==> config.mk <==
export PLATFORM = ihp-sg13g2
export DESIGN_NAME = led_pad_driver
export DESIGN_NICKNAME = d
export VERILOG_FILES = /design/src/rtl/led_pkg.sv /design/src/rtl/led_pad_driver_tick_gen.sv /design/src/rtl/led_pad_driver.sv
export SDC_FILE = /design/constraint.sdc
export NUM_CORES = 1
export LEC_CHECK = 0
export BUFFER_PORTS_ARGS = -buffer_cell sg13g2_buf_2
export CORE_MARGIN = 20
export CORE_UTILIZATION = 58
export CTS_CLUSTER_SIZE = 5
export DETAILED_ROUTE_END_ITERATION = 16
export GPL_TIMING_DRIVEN = 0
export PLACE_DENSITY = 0.88
export SYNTH_ARGS = -nofsm -noshare
export SYNTH_HDL_FRONTEND = slang
export SYNTH_HIERARCHICAL = 1
export SYNTH_SLANG_ARGS = --single-unit
==> constraint.sdc <==
create_clock -name led_clk -period 2.4 [get_ports led_clk]
set_input_delay 0.12 -clock led_clk [delete_from_list [all_inputs] [get_ports led_clk]]
set_output_delay 0.12 -clock led_clk [all_outputs]
set_load 0.01 [all_outputs]
==> src/rtl/led_pkg.sv <==
// rtl/led_pkg.sv - shared constants and state encoding for the LED pad driver
package led_pkg;

  localparam int LED_N = 16;

  typedef enum logic [1:0] {
    ST_CHASE = 2'd0,
    ST_FLASH = 2'd1,
    ST_SHOW  = 2'd2
  } led_state_t;

  localparam logic [LED_N:0] LED_IDLE_WORD = 17'h10000;

endpackage

==> src/rtl/led_pad_driver_tick_gen.sv <==
// rtl/led_pad_driver_tick_gen.sv - led_tick_gen: prescaler that pulses tick once every PRESC_DIV cycles
module led_tick_gen #(
  parameter int PRESC_DIV = 5_000_000
) (
  input  logic clk,
  input  logic rst,
  input  logic clr,
  output logic tick
);

  localparam int W = (PRESC_DIV > 1) ? $clog2(PRESC_DIV) : 1;
  localparam logic [W-1:0] LAST = W'(PRESC_DIV - 1);

  logic [W-1:0] cnt;

  always_ff @(posedge clk or posedge rst) begin
    if (rst) begin
      cnt <= '0;
    end else if (clr || cnt == LAST) begin
      cnt <= '0;
    end else begin
      cnt <= cnt + 1'b1;
    end
  end

  assign tick = (cnt == LAST);

endmodule

==> src/rtl/led_pad_driver.sv <==
// rtl/led_pad_driver.sv - chase/flash/show LED pad driver; LED_PWM_EN adds brightness PWM
module led_pad_driver
  import led_pkg::*;
#(
  parameter int PRESC_DIV   = 5_000_000,
  parameter int FLASH_TICKS = 4
) (
  input  logic             led_clk,
  input  logic             ledrst,
  input  logic [LED_N:0]   led_in,
  input  logic [2:0]       bright,
  output logic [LED_N-1:0] led_pad,
  output logic             led_alive
);

  localparam int FW = $clog2(FLASH_TICKS + 1);
  localparam logic [FW-1:0] FLASH_LAST = FW'(FLASH_TICKS - 1);

  logic [LED_N:0]   led_q;
  led_state_t       state, state_nxt;
  logic [3:0]       chase_pos, chase_nxt;
  logic [FW-1:0]    flash_cnt, flash_nxt;
  logic [LED_N-1:0] raw_nxt;
  logic             tick;
  logic             clr;
  logic             lit;

  led_tick_gen #(.PRESC_DIV(PRESC_DIV)) u_tick (
    .clk  (led_clk),
    .rst  (ledrst),
    .clr  (clr),
    .tick (tick)
  );

  always_ff @(posedge led_clk or posedge ledrst) begin
    if (ledrst) begin
      led_q     <= LED_IDLE_WORD;
      state     <= ST_CHASE;
      chase_pos <= '0;
      flash_cnt <= '0;
      led_pad   <= '0;
      led_alive <= 1'b0;
    end else begin
      led_q     <= led_in;
      state     <= state_nxt;
      chase_pos <= chase_nxt;
      flash_cnt <= flash_nxt;
      led_pad   <= raw_nxt & {LED_N{lit}};
      led_alive <= (state_nxt != ST_CHASE);
    end
  end

  // Loss of data (led_q[16]) overrides any tick or flash completion in the same cycle.
  always_comb begin
    state_nxt = state;
    chase_nxt = chase_pos;
    flash_nxt = flash_cnt;
    case (state)
      ST_CHASE: begin
        if (!led_q[LED_N]) state_nxt = ST_FLASH;
        else if (tick)     chase_nxt = chase_pos + 4'd1;
      end
      ST_FLASH: begin
        if (led_q[LED_N]) begin
          state_nxt = ST_CHASE;
        end else if (tick) begin
          if (flash_cnt == FLASH_LAST) state_nxt = ST_SHOW;
          else                         flash_nxt = flash_cnt + 1'b1;
        end
      end
      ST_SHOW: begin
        if (led_q[LED_N]) state_nxt = ST_CHASE;
      end
      default: state_nxt = ST_CHASE;
    endcase
    // Every state entry starts clean: chase at 0001, flash count at zero.
    if (state_nxt != state) begin
      chase_nxt = '0;
      flash_nxt = '0;
    end
    case (state_nxt)
      ST_CHASE: raw_nxt = LED_N'(1) << chase_nxt;
      ST_FLASH: raw_nxt = '1;
      default:  raw_nxt = led_q[LED_N-1:0];
    endcase
  end

  assign clr = (state_nxt != state);

`ifdef LED_PWM_EN
  logic [2:0] pwm_cnt;

  always_ff @(posedge led_clk or posedge ledrst) begin
    if (ledrst) pwm_cnt <= '0;
    else        pwm_cnt <= pwm_cnt + 3'd1;
  end

  assign lit = (pwm_cnt <= bright);
`else
  logic unused_bright;
  assign unused_bright = ^bright;
  assign lit = 1'b1;
`endif

endmodule
Word level (Yosys, flattened, before mapping)
Index checks and enable logic that the tools add are counted.
- muxes and demuxes: 17
- reduce and logical (&&, ||, !) cells: 7
- eq/ne operators: 8
- $add $sub $neg: 3
- shift-type cells: 1
- operator list (operator ; count):
    $pmux W16 S2 ; 1
    $add A23 B1 Y23 const B ; 1
    $eq A23 B23 Y1 const B ; 1
    $mux W23 ; 1
    $mux W4 ; 4
    $shl A1 B4 Y16 const A ; 1
    $mux W3 ; 5
    $mux W2 ; 5
    $pmux W2 S3 ; 1
    $reduce_bool A2 Y1 ; 3
    $add A4 B1 Y4 const B ; 1
    $eq A2 B1 Y1 const B ; 2
    $logic_not A2 Y1 ; 2
    $ne A2 B1 Y1 const B ; 2
    $reduce_and A4 Y1 ; 1
    $add A3 B1 Y3 const B ; 1
    $eq A3 B2 Y1 const B ; 1
    $eq A2 B2 Y1 const B ; 1
    $ne A2 B2 Y1 ; 1
    $logic_or A1 B1 Y1 ; 1
- output and inout port bits: 17
- word-level logic and storage cells: 43
- register bits after elaboration: 66

Logic depth before layout (Yosys ltp)
Gate-level depths: netlist (run 1).
- word-level depth: 9
- gate-level depth with buffers: 13
- depth with buffers taken out: 10

Cells and area by module
Netlist (run 1), hierarchy kept.
- modules (own cells, without submodules) (module ; cells an instance ; area an instance (um^2) ; instances):
    led_pad_driver ; 187 ; 3490.9 ; 1
    led_tick_gen ; 131 ; 2297.0 ; 1

Worst setup path before layout (run 1)
No wires, ideal clock.
- path type: reg2reg
- start: register u_tick.cnt[0]
- end: register led_pad[3]
- data arrival time: 1.799 ns
- clock period less this slack: 1.928 ns
- cell stages (with the launch flop): 14
- library setup time: 0.130 ns
- path buffers: 3
- data required time: 2.270 ns
- setup slack: 0.472 ns
- cell sequence: dfrbpq_1 -> and4_1 -> nand3_1 -> nor4_2 -> buf_8 -> buf_2 -> and2_1 -> a21oi_2 -> or2_2 -> inv_4 -> or2_1 -> buf_8 -> inv_8 -> o21ai_1
- longest elaborated chain between the ends: 8
- elaborated cells on any way between the ends: 13
- those cells by class: 3 x eq/ne; 1 x shift; 8 x mux; 1 x reduce/logical
- ends and longest elaborated chain (element ; line ; source):
    from (decl) ; led_pad_driver_tick_gen.sv:14 ; logic [W-1:0] cnt;
    from (signal assigned) ; led_pad_driver_tick_gen.sv:22 ; cnt <= cnt + 1'b1;
    $eq A23 B23 Y1 ; led_pad_driver_tick_gen.sv:26 ; assign tick = (cnt == LAST);
    via tick ; led_pad_driver.sv:24 ; logic tick;
    $mux W2 ; led_pad_driver.sv:66 ; end else if (tick) begin
    $mux W2 ; led_pad_driver.sv:64 ; if (led_q[LED_N]) begin
    $pmux W2 S3 ; led_pad_driver.sv:58 ; case (state)
    $ne A2 B2 Y1 ; n/a ;
    via clr ; led_pad_driver.sv:25 ; logic clr;
    $mux W4 ; led_pad_driver.sv:77 ; if (state_nxt != state) begin
    via chase_nxt[3] ; led_pad_driver.sv:21 ; logic [3:0] chase_pos, chase_nxt;
    $shl A1 B4 Y16 ; led_pad_driver.sv:82 ; ST_CHASE: raw_nxt = LED_N'(1) << chase_nxt;
    $pmux W16 S2 ; led_pad_driver.sv:81 ; case (state_nxt)
    via raw_nxt[3] ; led_pad_driver.sv:23 ; logic [LED_N-1:0] raw_nxt;
    to (signal assigned) ; led_pad_driver.sv:48 ; led_pad <= raw_nxt & {LED_N{lit}};
    to (decl) ; led_pad_driver.sv:12 ; output logic [LED_N-1:0] led_pad,
The timed path passes the listed nets, and every way through them passes these cells.
A chain may end at the register's enable or synchronous reset.

Worst setup path after layout (run 1)
- start: register u_tick.cnt[0]
- end: register u_tick.cnt[18]
- longest elaborated chain between the ends: 7
- elaborated cells on any way between the ends: 8
- those cells by class: 1 x add/sub; 2 x eq/ne; 4 x mux; 1 x reduce/logical
- ends and longest elaborated chain (element ; line ; source):
    $eq A23 B23 Y1 ; led_pad_driver_tick_gen.sv:26 ;
    via tick ; led_pad_driver.sv:24 ;
    $mux W2 ; led_pad_driver.sv:66 ;
    $mux W2 ; led_pad_driver.sv:64 ;
    $pmux W2 S3 ; led_pad_driver.sv:58 ;
    $ne A2 B2 Y1 ; led_pad_driver.sv:88 ; assign clr = (state_nxt != state);
    via clr ; led_pad_driver.sv:25 ;
    $logic_or A1 B1 Y1 ; led_pad_driver_tick_gen.sv:19 ; end else if (clr || cnt == LAST) begin
    $mux W23 ; led_pad_driver_tick_gen.sv:19 ;
The timed path passes the listed nets, and every way through them passes these cells.

==> results.sh, run 1 <==
export IMPL_setup_viol=0
export IMPL_synth_compound_area_share_pct=13.1
export IMPL_post_dp_hpwl_um=7600
export IMPL_synth_top_cell_area_share_pct=55.9
export IMPL_drive_gt1_share_pct=17.1
export IMPL_grtUsageTotal_pct=8.17
export IMPL_cts_sinks=66
export IMPL_layout_commonest_cell="dfrbpq_1"
export IMPL_clockBufferDepth=2
export IMPL_start_util_pct=61.6
export IMPL_synthMuxAreaShare_pct=0
export IMPL_path_max_fanout=8
export IMPL_die_x_um=140
export IMPL_syn_inst=318
export IMPL_antenna_found_initial=0
export IMPL_wirelength_um=11400
export IMPL_power_density_mw_per_mm2=346
export IMPL_fp_dieArea_mm2=0.0196
export IMPL_ys_ff_latch=66
export IMPL_first_iter_violations=187
export IMPL_synth_area_top_cells="dfrbpq_1 56%, o21ai_1 7.4%, nor3_1 3.9%"
export IMPL_fanout_violations=1
export IMPL_synth_comb_area_leader="simple AND/OR/NAND/NOR gates"
export IMPL_synth_xor_area_share_pct=4.76
export IMPL_p_total_mw=2.45
export IMPL_worstMarginPinSlew_ns=0.331
export IMPL_syn_area_per_cell_um2=18.2
export IMPL_start_kind="register"
export IMPL_required_ns=2.58
export IMPL_hold_ws_ns=0.170
export IMPL_fillers=374
export IMPL_cts_clk_slew_worst_paths_ns=0.03
export IMPL_dominantRegCellSynth="dfrbpq_1"
export IMPL_first_pass_iters=4
export IMPL_nWellTaps=0
export IMPL_critPathKind="reg -> reg"
export IMPL_synth_simple_area_share_pct=21.2
export IMPL_syn_cell_area_mm2=0.00579
export IMPL_r2r_start="u_tick/cnt[0]$_DFF_PP0_"
export IMPL_antennaDiodeCount=0
export IMPL_final_cell_mix="65 x dfrbpq_1, 47 x o21ai_1, 42 x buf_2, 34 x buf_1, 27 x inv_1"
export IMPL_area_delta_synth_final_pct=22.5
export IMPL_clock_skew_ns=0.00469
export IMPL_place_congestion=0.483
export IMPL_drc=0
export IMPL_crit_path_start="u_tick/cnt[0]$_DFF_PP0_"
export IMPL_avgViaCountPerCell=6.58
export IMPL_htreeDepth=4
export IMPL_nets=442
export IMPL_cts_root_buf="buf_4"
export IMPL_wl_per_cell_um=26.4
export IMPL_setup_ws_ns=0.0616
export IMPL_syn_nets=340
export IMPL_leakagePower_nw=199
export IMPL_synth_cell_types=32
export IMPL_io_buffer_count=35
export IMPL_violations="max-fanout violations"
export IMPL_relSlewSlack_pct=86.8
export IMPL_path_buf_inv=7
export IMPL_min_period_over_period_pct=97.4
export IMPL_critPathSlowestCell="dfrbpq_1"
export IMPL_cp_common_cell="buf_2"
export IMPL_num_vias=2842
export IMPL_ir_drop_mv=2.71
export IMPL_cts_tree="built"
export IMPL_core_area_mm2=0.00939
export IMPL_arrival_ns=2.51
export IMPL_place_ws_ns=-0.230
export IMPL_period_needed_ns=2.34
export IMPL_slew_viol_final=0
export IMPL_max_freq_ghz=0.428
export IMPL_clk_latency_ns=0.33
export IMPL_detail_route_antenna_nets=0
export IMPL_cp_end_kind="register"
export IMPL_yosys_warnings=4
export IMPL_fin_util_pct=75.5
export IMPL_cp_cell_sequence="and4_1 -> nand3_1 -> nor4_2 -> buf_8 -> buf_2 -> buf_2 -> buf_2 -> and2_2 -> a21oi_2 -> or2_2 -> inv_4 -> buf_1 -> buf_2 -> a221oi_1"
export IMPL_critPathTopFamily="simple AND/OR/NAND/NOR gates"
export IMPL_run_status="finished, violations left"
export IMPL_numCtsBuffers=17
export IMPL_grt_pass1_wl_um=17900
export IMPL_grt_pass1_vias=2741
export IMPL_cpPeakStageDelay_ns=0.24
export IMPL_grt_max_degree=17
export IMPL_ys_seq_area_share_pct=55.9
export IMPL_chipHeight_um=140
export IMPL_io_pins=39
export IMPL_hold_path_class="in -> async"
export IMPL_hold_viol_final=0
export IMPL_fp_row_count=25
export IMPL_grt_ovfl_total=0
export IMPL_maxCapViolations=0
export IMPL_synth_top_area_cell="dfrbpq_1"
==> power by group <==
group	switching, mW	total [mW]	internal (mW)
Sequential	0.0109	1.51	1.50
Clock	0.322	0.842	0.519
Combinational	0.0542	0.102	0.0479
Total	0.387	2.45	2.07
==> metrics by stage <==
step | cell area (um^2) | std cells | TNS [ns]
floorplan | 5790 | 318 | 0
global placement | 6110 | 353 | 0
detailed placement | 6290 | 378 | -5.52
CTS | 7060 | 429 | 0
global route | 7090 | 432 | -0.565
finish | 7090 | 432 | 0
==> sequential cells by signal (all words and copies together) (netlist names) <==
signal      flops
flash_cnt       3
led_q          17
chase_pos       4
state           2
led_alive       1
u_tick/cnt     23
led_pad        16
==> tightest hold or removal path: stages <==
cell,delay (ns)
buf_2,0.06
inv_1,0.06
buf_1,0.13
==> per-layer routing <==
metal   global-route usage, %  vias to the layer above  wire [um]
Metal1                      -                     1410          -
Metal2                   22.4                     1302       6290
Metal3                   11.4                      130       4470
Metal4                  0.239                        0        632
Metal5                      0                        -          0
==> cell usage after synthesis (9+ instances only) <==
library cell  instances
nand2b_1             13
xnor2_1              11
dfrbpq_1             66
nand4_1              11
nor2_1               18
nand3_1              13
o21ai_1              47
nor3_1               25
a221oi_1              9
a21oi_1              15
inv_1                13
nand2_1              13
==> layout make-up <==
type | instances | area (um^2) | area share, %
flip-flops and latches | 66 | 3240 | 45.6
multi-input cells | 222 | 2270 | 32.0
repair buffers | 83 | 829 | 11.7
clock buffers | 17 | 392 | 5.53
plain buffers | 15 | 194 | 2.74
inverters | 15 | 99.8 | 1.41
clock inverters | 14 | 76.2 | 1.07
==> cells by family after synthesis <==
kind of cell | count (synthesis)
buffers and inverters | 30
AO/OA/AOI/OAI | 76
flip-flops | 66
XOR/XNOR | 19
AND/OR/NAND/NOR | 127
==> timing repair <==
action                                 CTS  global route
endpoints found under the hold margin   17             0
gates resized for setup                  3             5
setup buffers                            3             3
setup endpoints to repair               34            30
hold buffers                            17             0
pin swaps                                2             2
==> worst paths after layout <==
path,slack (ns),to,cells past startpoint
worst max-delay path,0.06,u_tick/cnt[18]$_DFF_PP0_,14
worst min-delay path,0.17,state[0]$_DFF_PP0_,3
worst max register to register,0.06,u_tick/cnt[18]$_DFF_PP0_,14
worst min register to register,0.31,led_pad[0]$_DFF_PP0_,2
max in group asynchronous,1.63,led_pad[15]$_DFF_PP0_,5
min in group led_clk,0.25,led_q[13]$_DFF_PP0_,2
Note: power is estimated with default switching activity, not from simulation.
==> inputs of run 2 (changes only) <==
--- a/config.mk
+++ b/config.mk
@@ -7,12 +7,11 @@
 export LEC_CHECK = 0
 export BUFFER_PORTS_ARGS = -buffer_cell sg13g2_buf_2
 export CORE_MARGIN = 20
-export CORE_UTILIZATION = 58
+export CORE_UTILIZATION = 57
 export CTS_CLUSTER_SIZE = 5
 export DETAILED_ROUTE_END_ITERATION = 16
 export GPL_TIMING_DRIVEN = 0
-export PLACE_DENSITY = 0.88
+export PLACE_DENSITY = 0.87
 export SYNTH_ARGS = -nofsm -noshare
 export SYNTH_HDL_FRONTEND = slang
-export SYNTH_HIERARCHICAL = 1
 export SYNTH_SLANG_ARGS = --single-unit
==> results.sh, run 2 <==
export IMPL_relSlewSlack_pct=86.2
export IMPL_synth_area_top_cells="dfrbpq_1 58%, o21ai_1 5.4%, nor2_1 4.4%"
export IMPL_avgViaCountPerCell=6.10
export IMPL_yosys_warnings=1
export IMPL_num_vias=2499
export IMPL_layout_commonest_cell="dfrbpq_1"
export IMPL_cts_tree="built"
export IMPL_p_total_mw=2.46
export IMPL_power_density_mw_per_mm2=360
export IMPL_maxCapViolations=0
export IMPL_largest_register_ffs=23
export IMPL_fanout_violations=1
export IMPL_synth_comb_area_leader="simple AND/OR/NAND/NOR gates"
export IMPL_die_x_um=139
export IMPL_detail_route_antenna_nets=0
export IMPL_dominantRegCellSynth="dfrbpq_1"
export IMPL_antenna_found_initial=0
export IMPL_setup_viol=0
export IMPL_hold_path_class="in -> reg"
export IMPL_synth_compound_area_share_pct=14.6
export IMPL_slew_viol_final=0
export IMPL_synth_xor_area_share_pct=7.27
export IMPL_largestRegisters="u_tick.cnt: 23 flops, led_q: 17 flops, led_pad: 16 flops"
export IMPL_synth_simple_area_share_pct=17.4
export IMPL_route_metal3_wl_um=3940
export IMPL_tns_ns=0
export IMPL_path_max_fanout=6
export IMPL_hold_viol_final=0
export IMPL_cts_setup_buffers=0
export IMPL_area_delta_synth_final_pct=22.1
export IMPL_finalNonFillerCells=410
export IMPL_arrival_ns=2.07
export IMPL_top_register="u_tick.cnt"
export IMPL_dp_cells=362
export IMPL_place_ws_ns=0.581
export IMPL_grt_max_degree=17
export IMPL_drive_gt1_share_pct=14.4
export IMPL_fin_util_pct=73.4
export IMPL_leakagePower_nw=206
export IMPL_max_freq_ghz=0.538
export IMPL_first_iter_violations=168
export IMPL_cp_end_kind="register"
export IMPL_cts_clk_slew_worst_paths_ns=0.03
export IMPL_setup_ws_ns=0.541
export IMPL_core_area_mm2=0.00930
export IMPL_wirelength_um=10000
export IMPL_first_pass_iters=4
export IMPL_required_ns=2.61
export IMPL_nets=420
export IMPL_drc=0
export IMPL_synth_cell_types=30
export IMPL_post_cts_resized=0
export IMPL_metal2Wirelength_um=5660
export IMPL_final_cell_mix="66 x dfrbpq_1, 40 x buf_1, 35 x buf_2, 34 x nor2_1, 33 x o21ai_1"
export IMPL_antennaDiodeCount=0
export IMPL_grtUsageTotal_pct=7.44
export IMPL_period_needed_ns=1.86
export IMPL_run_status="finished, violations left"
export IMPL_htreeDepth=4
export IMPL_worstMarginPinSlew_ns=0.347
export IMPL_post_dp_hpwl_um=7070
export IMPL_ir_drop_mv=1.84
export IMPL_wl_per_cell_um=24.5
export IMPL_numCtsBuffers=17
export IMPL_chipHeight_um=139
export IMPL_io_pins=39
export IMPL_netlist_top_cells_count="66 x dfrbpq_1, 34 x nor2_1, 33 x o21ai_1, 20 x a21oi_1, 19 x nand2_1"
export IMPL_synthMuxAreaShare_pct=0
export IMPL_min_delay_start="led_in[14]"
export IMPL_syn_area_per_cell_um2=18.4
export IMPL_place_congestion=0.492
export IMPL_r2r_start="u_tick.cnt[8]$_DFF_PP0_"
export IMPL_clk_latency_ns=0.33
export IMPL_syn_cell_area_mm2=0.00559
export IMPL_start_kind="register"
export IMPL_synth_most_common_cell="dfrbpq_1"
export IMPL_grt_ovfl_total=0
export IMPL_clockBufferDepth=2
export IMPL_ys_seq_area_share_pct=57.8
export IMPL_syn_inst=303
export IMPL_cts_root_buf="buf_4"
export IMPL_synth_top_area_cell="dfrbpq_1"
export IMPL_syn_nets=325
export IMPL_min_period_over_period_pct=77.5
export IMPL_synth_top_cell_area_share_pct=57.8
export IMPL_nWellTaps=0
export IMPL_io_buffer_count=35
export IMPL_start_util_pct=60.1
export IMPL_violations="max-fanout violations"
export IMPL_cts_sinks=66
export IMPL_wl_metal4_um=417
export IMPL_clock_skew_ns=0.00286
export IMPL_critPathKind="reg -> reg"
export IMPL_fp_row_count=25
export IMPL_ys_ff_latch=66
export IMPL_rsz0062_at_grt="false"
export IMPL_grt_pass1_vias=2477
export IMPL_crit_path_start="u_tick.cnt[8]$_DFF_PP0_"
export IMPL_fp_dieArea_mm2=0.0193
export IMPL_grt_pass1_wl_um=16000
## run 2: changes by cell type after synthesis, moves of 7 or more
cell / delta
nor2_1: +16
nor3_1: -20
nand2b_1: -12
a21o_1: +15
nand4_1: -7
buf_1: +8
o21ai_1: -14
xor2_1: +8
## run 2: timing repair
item / CTS / global route
hold buffers: 17 / 0
endpoints found under the hold margin: 17 / 0
endpoints found under the setup margin: 0 / 0
## run 2: report_power, final
part           internal (mW)  switching, mW  total [mW]
combinational         0.0505         0.0597       0.110
sequential              1.50         0.0106        1.51
clock                  0.519          0.321       0.840
## run 2: area by class of cell
| class | instances | area, um^2 |
|---|---|---|
| Buffer | 16 | 116 |
| Clock buffer | 17 | 392 |
| Clock inverter | 14 | 76.2 |
| Fill cell | 383 | 2470 |
| Inverter | 9 | 49.0 |
| Multi-Input combinational cell | 212 | 2190 |
| Sequential cell | 66 | 3230 |
| Timing Repair Buffer | 76 | 769 |
## run 2: worst paths after layout
check	cells after the start	endpoint	slack, ns
max reg2reg	7	led_pad[12]$_DFF_PP0_	0.54
max	7	led_pad[12]$_DFF_PP0_	0.54
min in group asynchronous	4	u_tick.cnt[4]$_DFF_PP0_	0.37
max in group asynchronous	5	led_q[9]$_DFF_PP0_	1.66
min reg2reg	1	flash_cnt[2]$_DFFE_PP0P_	0.28
min	2	led_q[14]$_DFF_PP0_	0.25
## run 2: kinds of logic (layout without fill, tap and decap cells)
group	count (synthesis)	count (layout)
and+or+nand+nor	105	105
buffers and inverters	25	132
AOI/OAI and AO/OA	79	79
DFF	66	66
xor gates and xnor gates	28	28
## run 2: routing by layer
layer   vias up  track usage, %  part of all wire (%)
Metal5        -               0                  0.14
Metal4        2               0                   4.2
Metal3       66            10.7                    39
Metal2     1120            20.3                    56
Metal1     1311               -                     -
## run 2: per-stage QoR
| step | hold WS (ns) | area, um^2 |
|---|---|---|
| after floorplan | 0.152 | 5590 |
| after global placement | 0.211 | 5910 |
| after detailed placement | 0.211 | 6080 |
| after CTS | 0.234 | 6830 |
| after global routing | 0.222 | 6830 |
| final | 0.251 | 6830 |
## run 2: critical path: stages, from the launching register on
cell	delay [ns]
dfrbpq_1	0.24
and4_1	0.22
nand4_1	0.25
nor4_2	0.34
and3_2	0.24
xnor2_1	0.12
nor3_2	0.19
a21o_1	0.15
==> inputs of run 3 (changes only) <==
--- a/config.mk
+++ b/config.mk
@@ -7,11 +7,11 @@
 export LEC_CHECK = 0
 export BUFFER_PORTS_ARGS = -buffer_cell sg13g2_buf_2
 export CORE_MARGIN = 20
-export CORE_UTILIZATION = 57
+export CORE_UTILIZATION = 52
 export CTS_CLUSTER_SIZE = 5
 export DETAILED_ROUTE_END_ITERATION = 16
 export GPL_TIMING_DRIVEN = 0
-export PLACE_DENSITY = 0.87
+export PLACE_DENSITY = 0.84
 export SYNTH_ARGS = -nofsm -noshare
 export SYNTH_HDL_FRONTEND = slang
 export SYNTH_SLANG_ARGS = --single-unit
==> constraint.sdc (replaced) <==
create_clock -name led_clk -period 1.5 [get_ports led_clk]
set_input_delay 0.075 -clock led_clk [delete_from_list [all_inputs] [get_ports led_clk]]
set_output_delay 0.075 -clock led_clk [all_outputs]
set_load 0.01 [all_outputs]
==> results.sh, run 3 (same netlist as run 2, synthesis figures left out) <==
export IMPL_cts_sinks=66
export IMPL_fanout_violations=1
export IMPL_fp_row_count=26
export IMPL_start_util_pct=55.1
export IMPL_io_buffer_count=35
export IMPL_worstMarginPinSlew_ns=0.226
export IMPL_grt_pass1_wl_um=16700
export IMPL_clkPwrFrac_pct=33.9
export IMPL_grtUsageTotal_pct=7.39
export IMPL_rsz0062_at_grt="true"
export IMPL_ir_drop_mv=4.05
export IMPL_hold_path_class="in -> reg"
export IMPL_clk_latency_ns=0.33
export IMPL_numCtsBuffers=17
export IMPL_final_cell_mix="65 x buf_1, 56 x dfrbpq_1, 48 x buf_2, 33 x o21ai_1, 32 x nor2_1"
export IMPL_core_area_mm2=0.0101
export IMPL_top_register="u_tick.cnt"
export IMPL_hold_viol_final=0
export IMPL_avgViaCountPerCell=6.31
export IMPL_fillers=398
export IMPL_layout_commonest_cell="buf_1"
export IMPL_io_pins=39
export IMPL_setup_ws_ns=-0.0638
export IMPL_nWellTaps=0
export IMPL_post_dp_hpwl_um=7340
export IMPL_setup_viol=13
export IMPL_p_sw_share_pct=15.9
export IMPL_first_iter_violations=206
export IMPL_die_x_um=144
export IMPL_placed_cell_area_mm2=0.00609
export IMPL_critPathKind="reg -> reg"
export IMPL_drive_gt1_share_pct=24.6
export IMPL_detail_route_antenna_nets=0
export IMPL_period_needed_ns=1.56
export IMPL_min_period_over_period_pct=104
export IMPL_p_sw_mw=0.629
export IMPL_cp_end_kind="register"
export IMPL_wirelength_um=11400
export IMPL_clockBufferDepth=2
export IMPL_num_vias=2854
export IMPL_wl_per_cell_um=25.3
export IMPL_fin_area_mm2=0.00735
export IMPL_cts_root_buf="buf_4"
export IMPL_run_status="finished, violations left"
export IMPL_relSlewSlack_pct=91.0
export IMPL_seqCellArea_mm2=0.00325
export IMPL_power_share_combinational_pct=4.8
export IMPL_first_pass_iters=5
export IMPL_antennaDiodeCount=0
export IMPL_arrival_ns=1.78
export IMPL_maxCapViolations=0
export IMPL_required_ns=1.72
export IMPL_area_delta_synth_final_pct=31.5
export IMPL_slew_viol_final=0
export IMPL_largest_register_ffs=23
export IMPL_violations="max-fanout violations, negative setup slack"
export IMPL_antenna_found_initial=0
export IMPL_place_congestion=0.492
export IMPL_cts_clk_slew_worst_paths_ns=0.03
export IMPL_htreeDepth=4
export IMPL_chipHeight_um=144
export IMPL_grt_ovfl_total=0
export IMPL_drc=0
export IMPL_grt_max_degree=17
export IMPL_clock_skew_ns=0.00710
export IMPL_leakagePower_nw=236
export IMPL_fp_dieArea_mm2=0.0206
export IMPL_cts_tree="built"
export IMPL_power_density_mw_per_mm2=538
export IMPL_nets=462
export IMPL_grt_pass1_vias=2630
export IMPL_r2r_slack_ns=-0.06
export IMPL_path_max_fanout=4
export IMPL_power_frac_seq_pct=61.3
export IMPL_multi_input_area_mm2=0.00231
export IMPL_start_kind="register"
export IMPL_place_ws_ns=-0.328
export IMPL_p_int_mw=3.32
export IMPL_largestRegisters="u_tick.cnt: 23 flops, led_q: 17 flops, led_pad: 16 flops"
export IMPL_max_freq_ghz=0.639
[run 3: final timing paths]
kind                                     startpoint                        to  depth (start not counted)
setup / recovery           u_tick.cnt[11]$_DFF_PP0_     led_pad[12]$_DFF_PP0_                          8
hold / removal                            led_in[2]        led_q[2]$_DFF_PP0_                          2
setup reg to reg           u_tick.cnt[11]$_DFF_PP0_     led_pad[12]$_DFF_PP0_                          8
hold reg to reg            flash_cnt[2]$_DFFE_PP0P_  flash_cnt[2]$_DFFE_PP0P_                          1
max in group asynchronous                    ledrst        led_q[0]$_DFF_PP0_                          6
min in group asynchronous                    ledrst      led_pad[4]$_DFF_PP0_                          4
[run 3: metrics by stage]
step	setup TNS, ns	util, %	cells	hold slack [ns]	total power, mW
after detailed placement	-4.45	60.1	363	0.166	2.59
after global placement	-24.00	58.3	338	0.166	2.57
after floorplan	0	-	303	0.107	2.52
after global routing	-1.88	72.5	452	0.162	4.06
final	-0.513	72.5	452	0.198	3.95
after CTS	-0.0638	69.7	426	0.187	3.96
[run 3: critical path: stages (launching register included)]
cell,delay [ns]
dfrbpq_2,0.19
and4_2,0.20
nand4_1,0.12
buf_2,0.13
nor4_2,0.15
and3_2,0.20
xnor2_1,0.11
nor3_2,0.19
a21o_1,0.16
[run 3: timing repair]
action	CTS	global route
endpoints found under the setup margin	40	36
setup buffers	19	27
endpoints found under the hold margin	17	0
gates resized for setup	30	24
hold buffers	17	0
pin swaps	17	30
[run 3: layout make-up]
cell class / instances / area share [%]
flip-flops and latches: 66 / 44.2
repair buffers: 122 / 16.1
clock inverters: 14 / 1.04
multi-input cells: 212 / 31.4
plain buffers: 12 / 1.21
clock buffers: 17 / 5.33
inverters: 9 / 0.667
[run 3: power groups by stage]
stage          clock [mW]  combinational, mW  sequential, mW
2_1_floorplan           0             0.0736            2.44
3_3_place_gp            0              0.131            2.44
4_1_cts              1.35              0.186            2.42
5_1_grt              1.43              0.206            2.42
6_report             1.34              0.191            2.42
3_5_place_dp            0              0.149            2.44
[run 3: layer usage]
| metal | GRT usage [%] | vias up | wire [um] | part of all wire [%] |
|---|---|---|---|---|
| Metal1 | - | 1391 | - | - |
| Metal2 | 19.4 | 1299 | 6160 | 54 |
| Metal3 | 11.0 | 164 | 4530 | 40 |
| Metal4 | 0.252 | 0 | 759 | 6.6 |
| Metal5 | 0 | - | 0 | 0 |
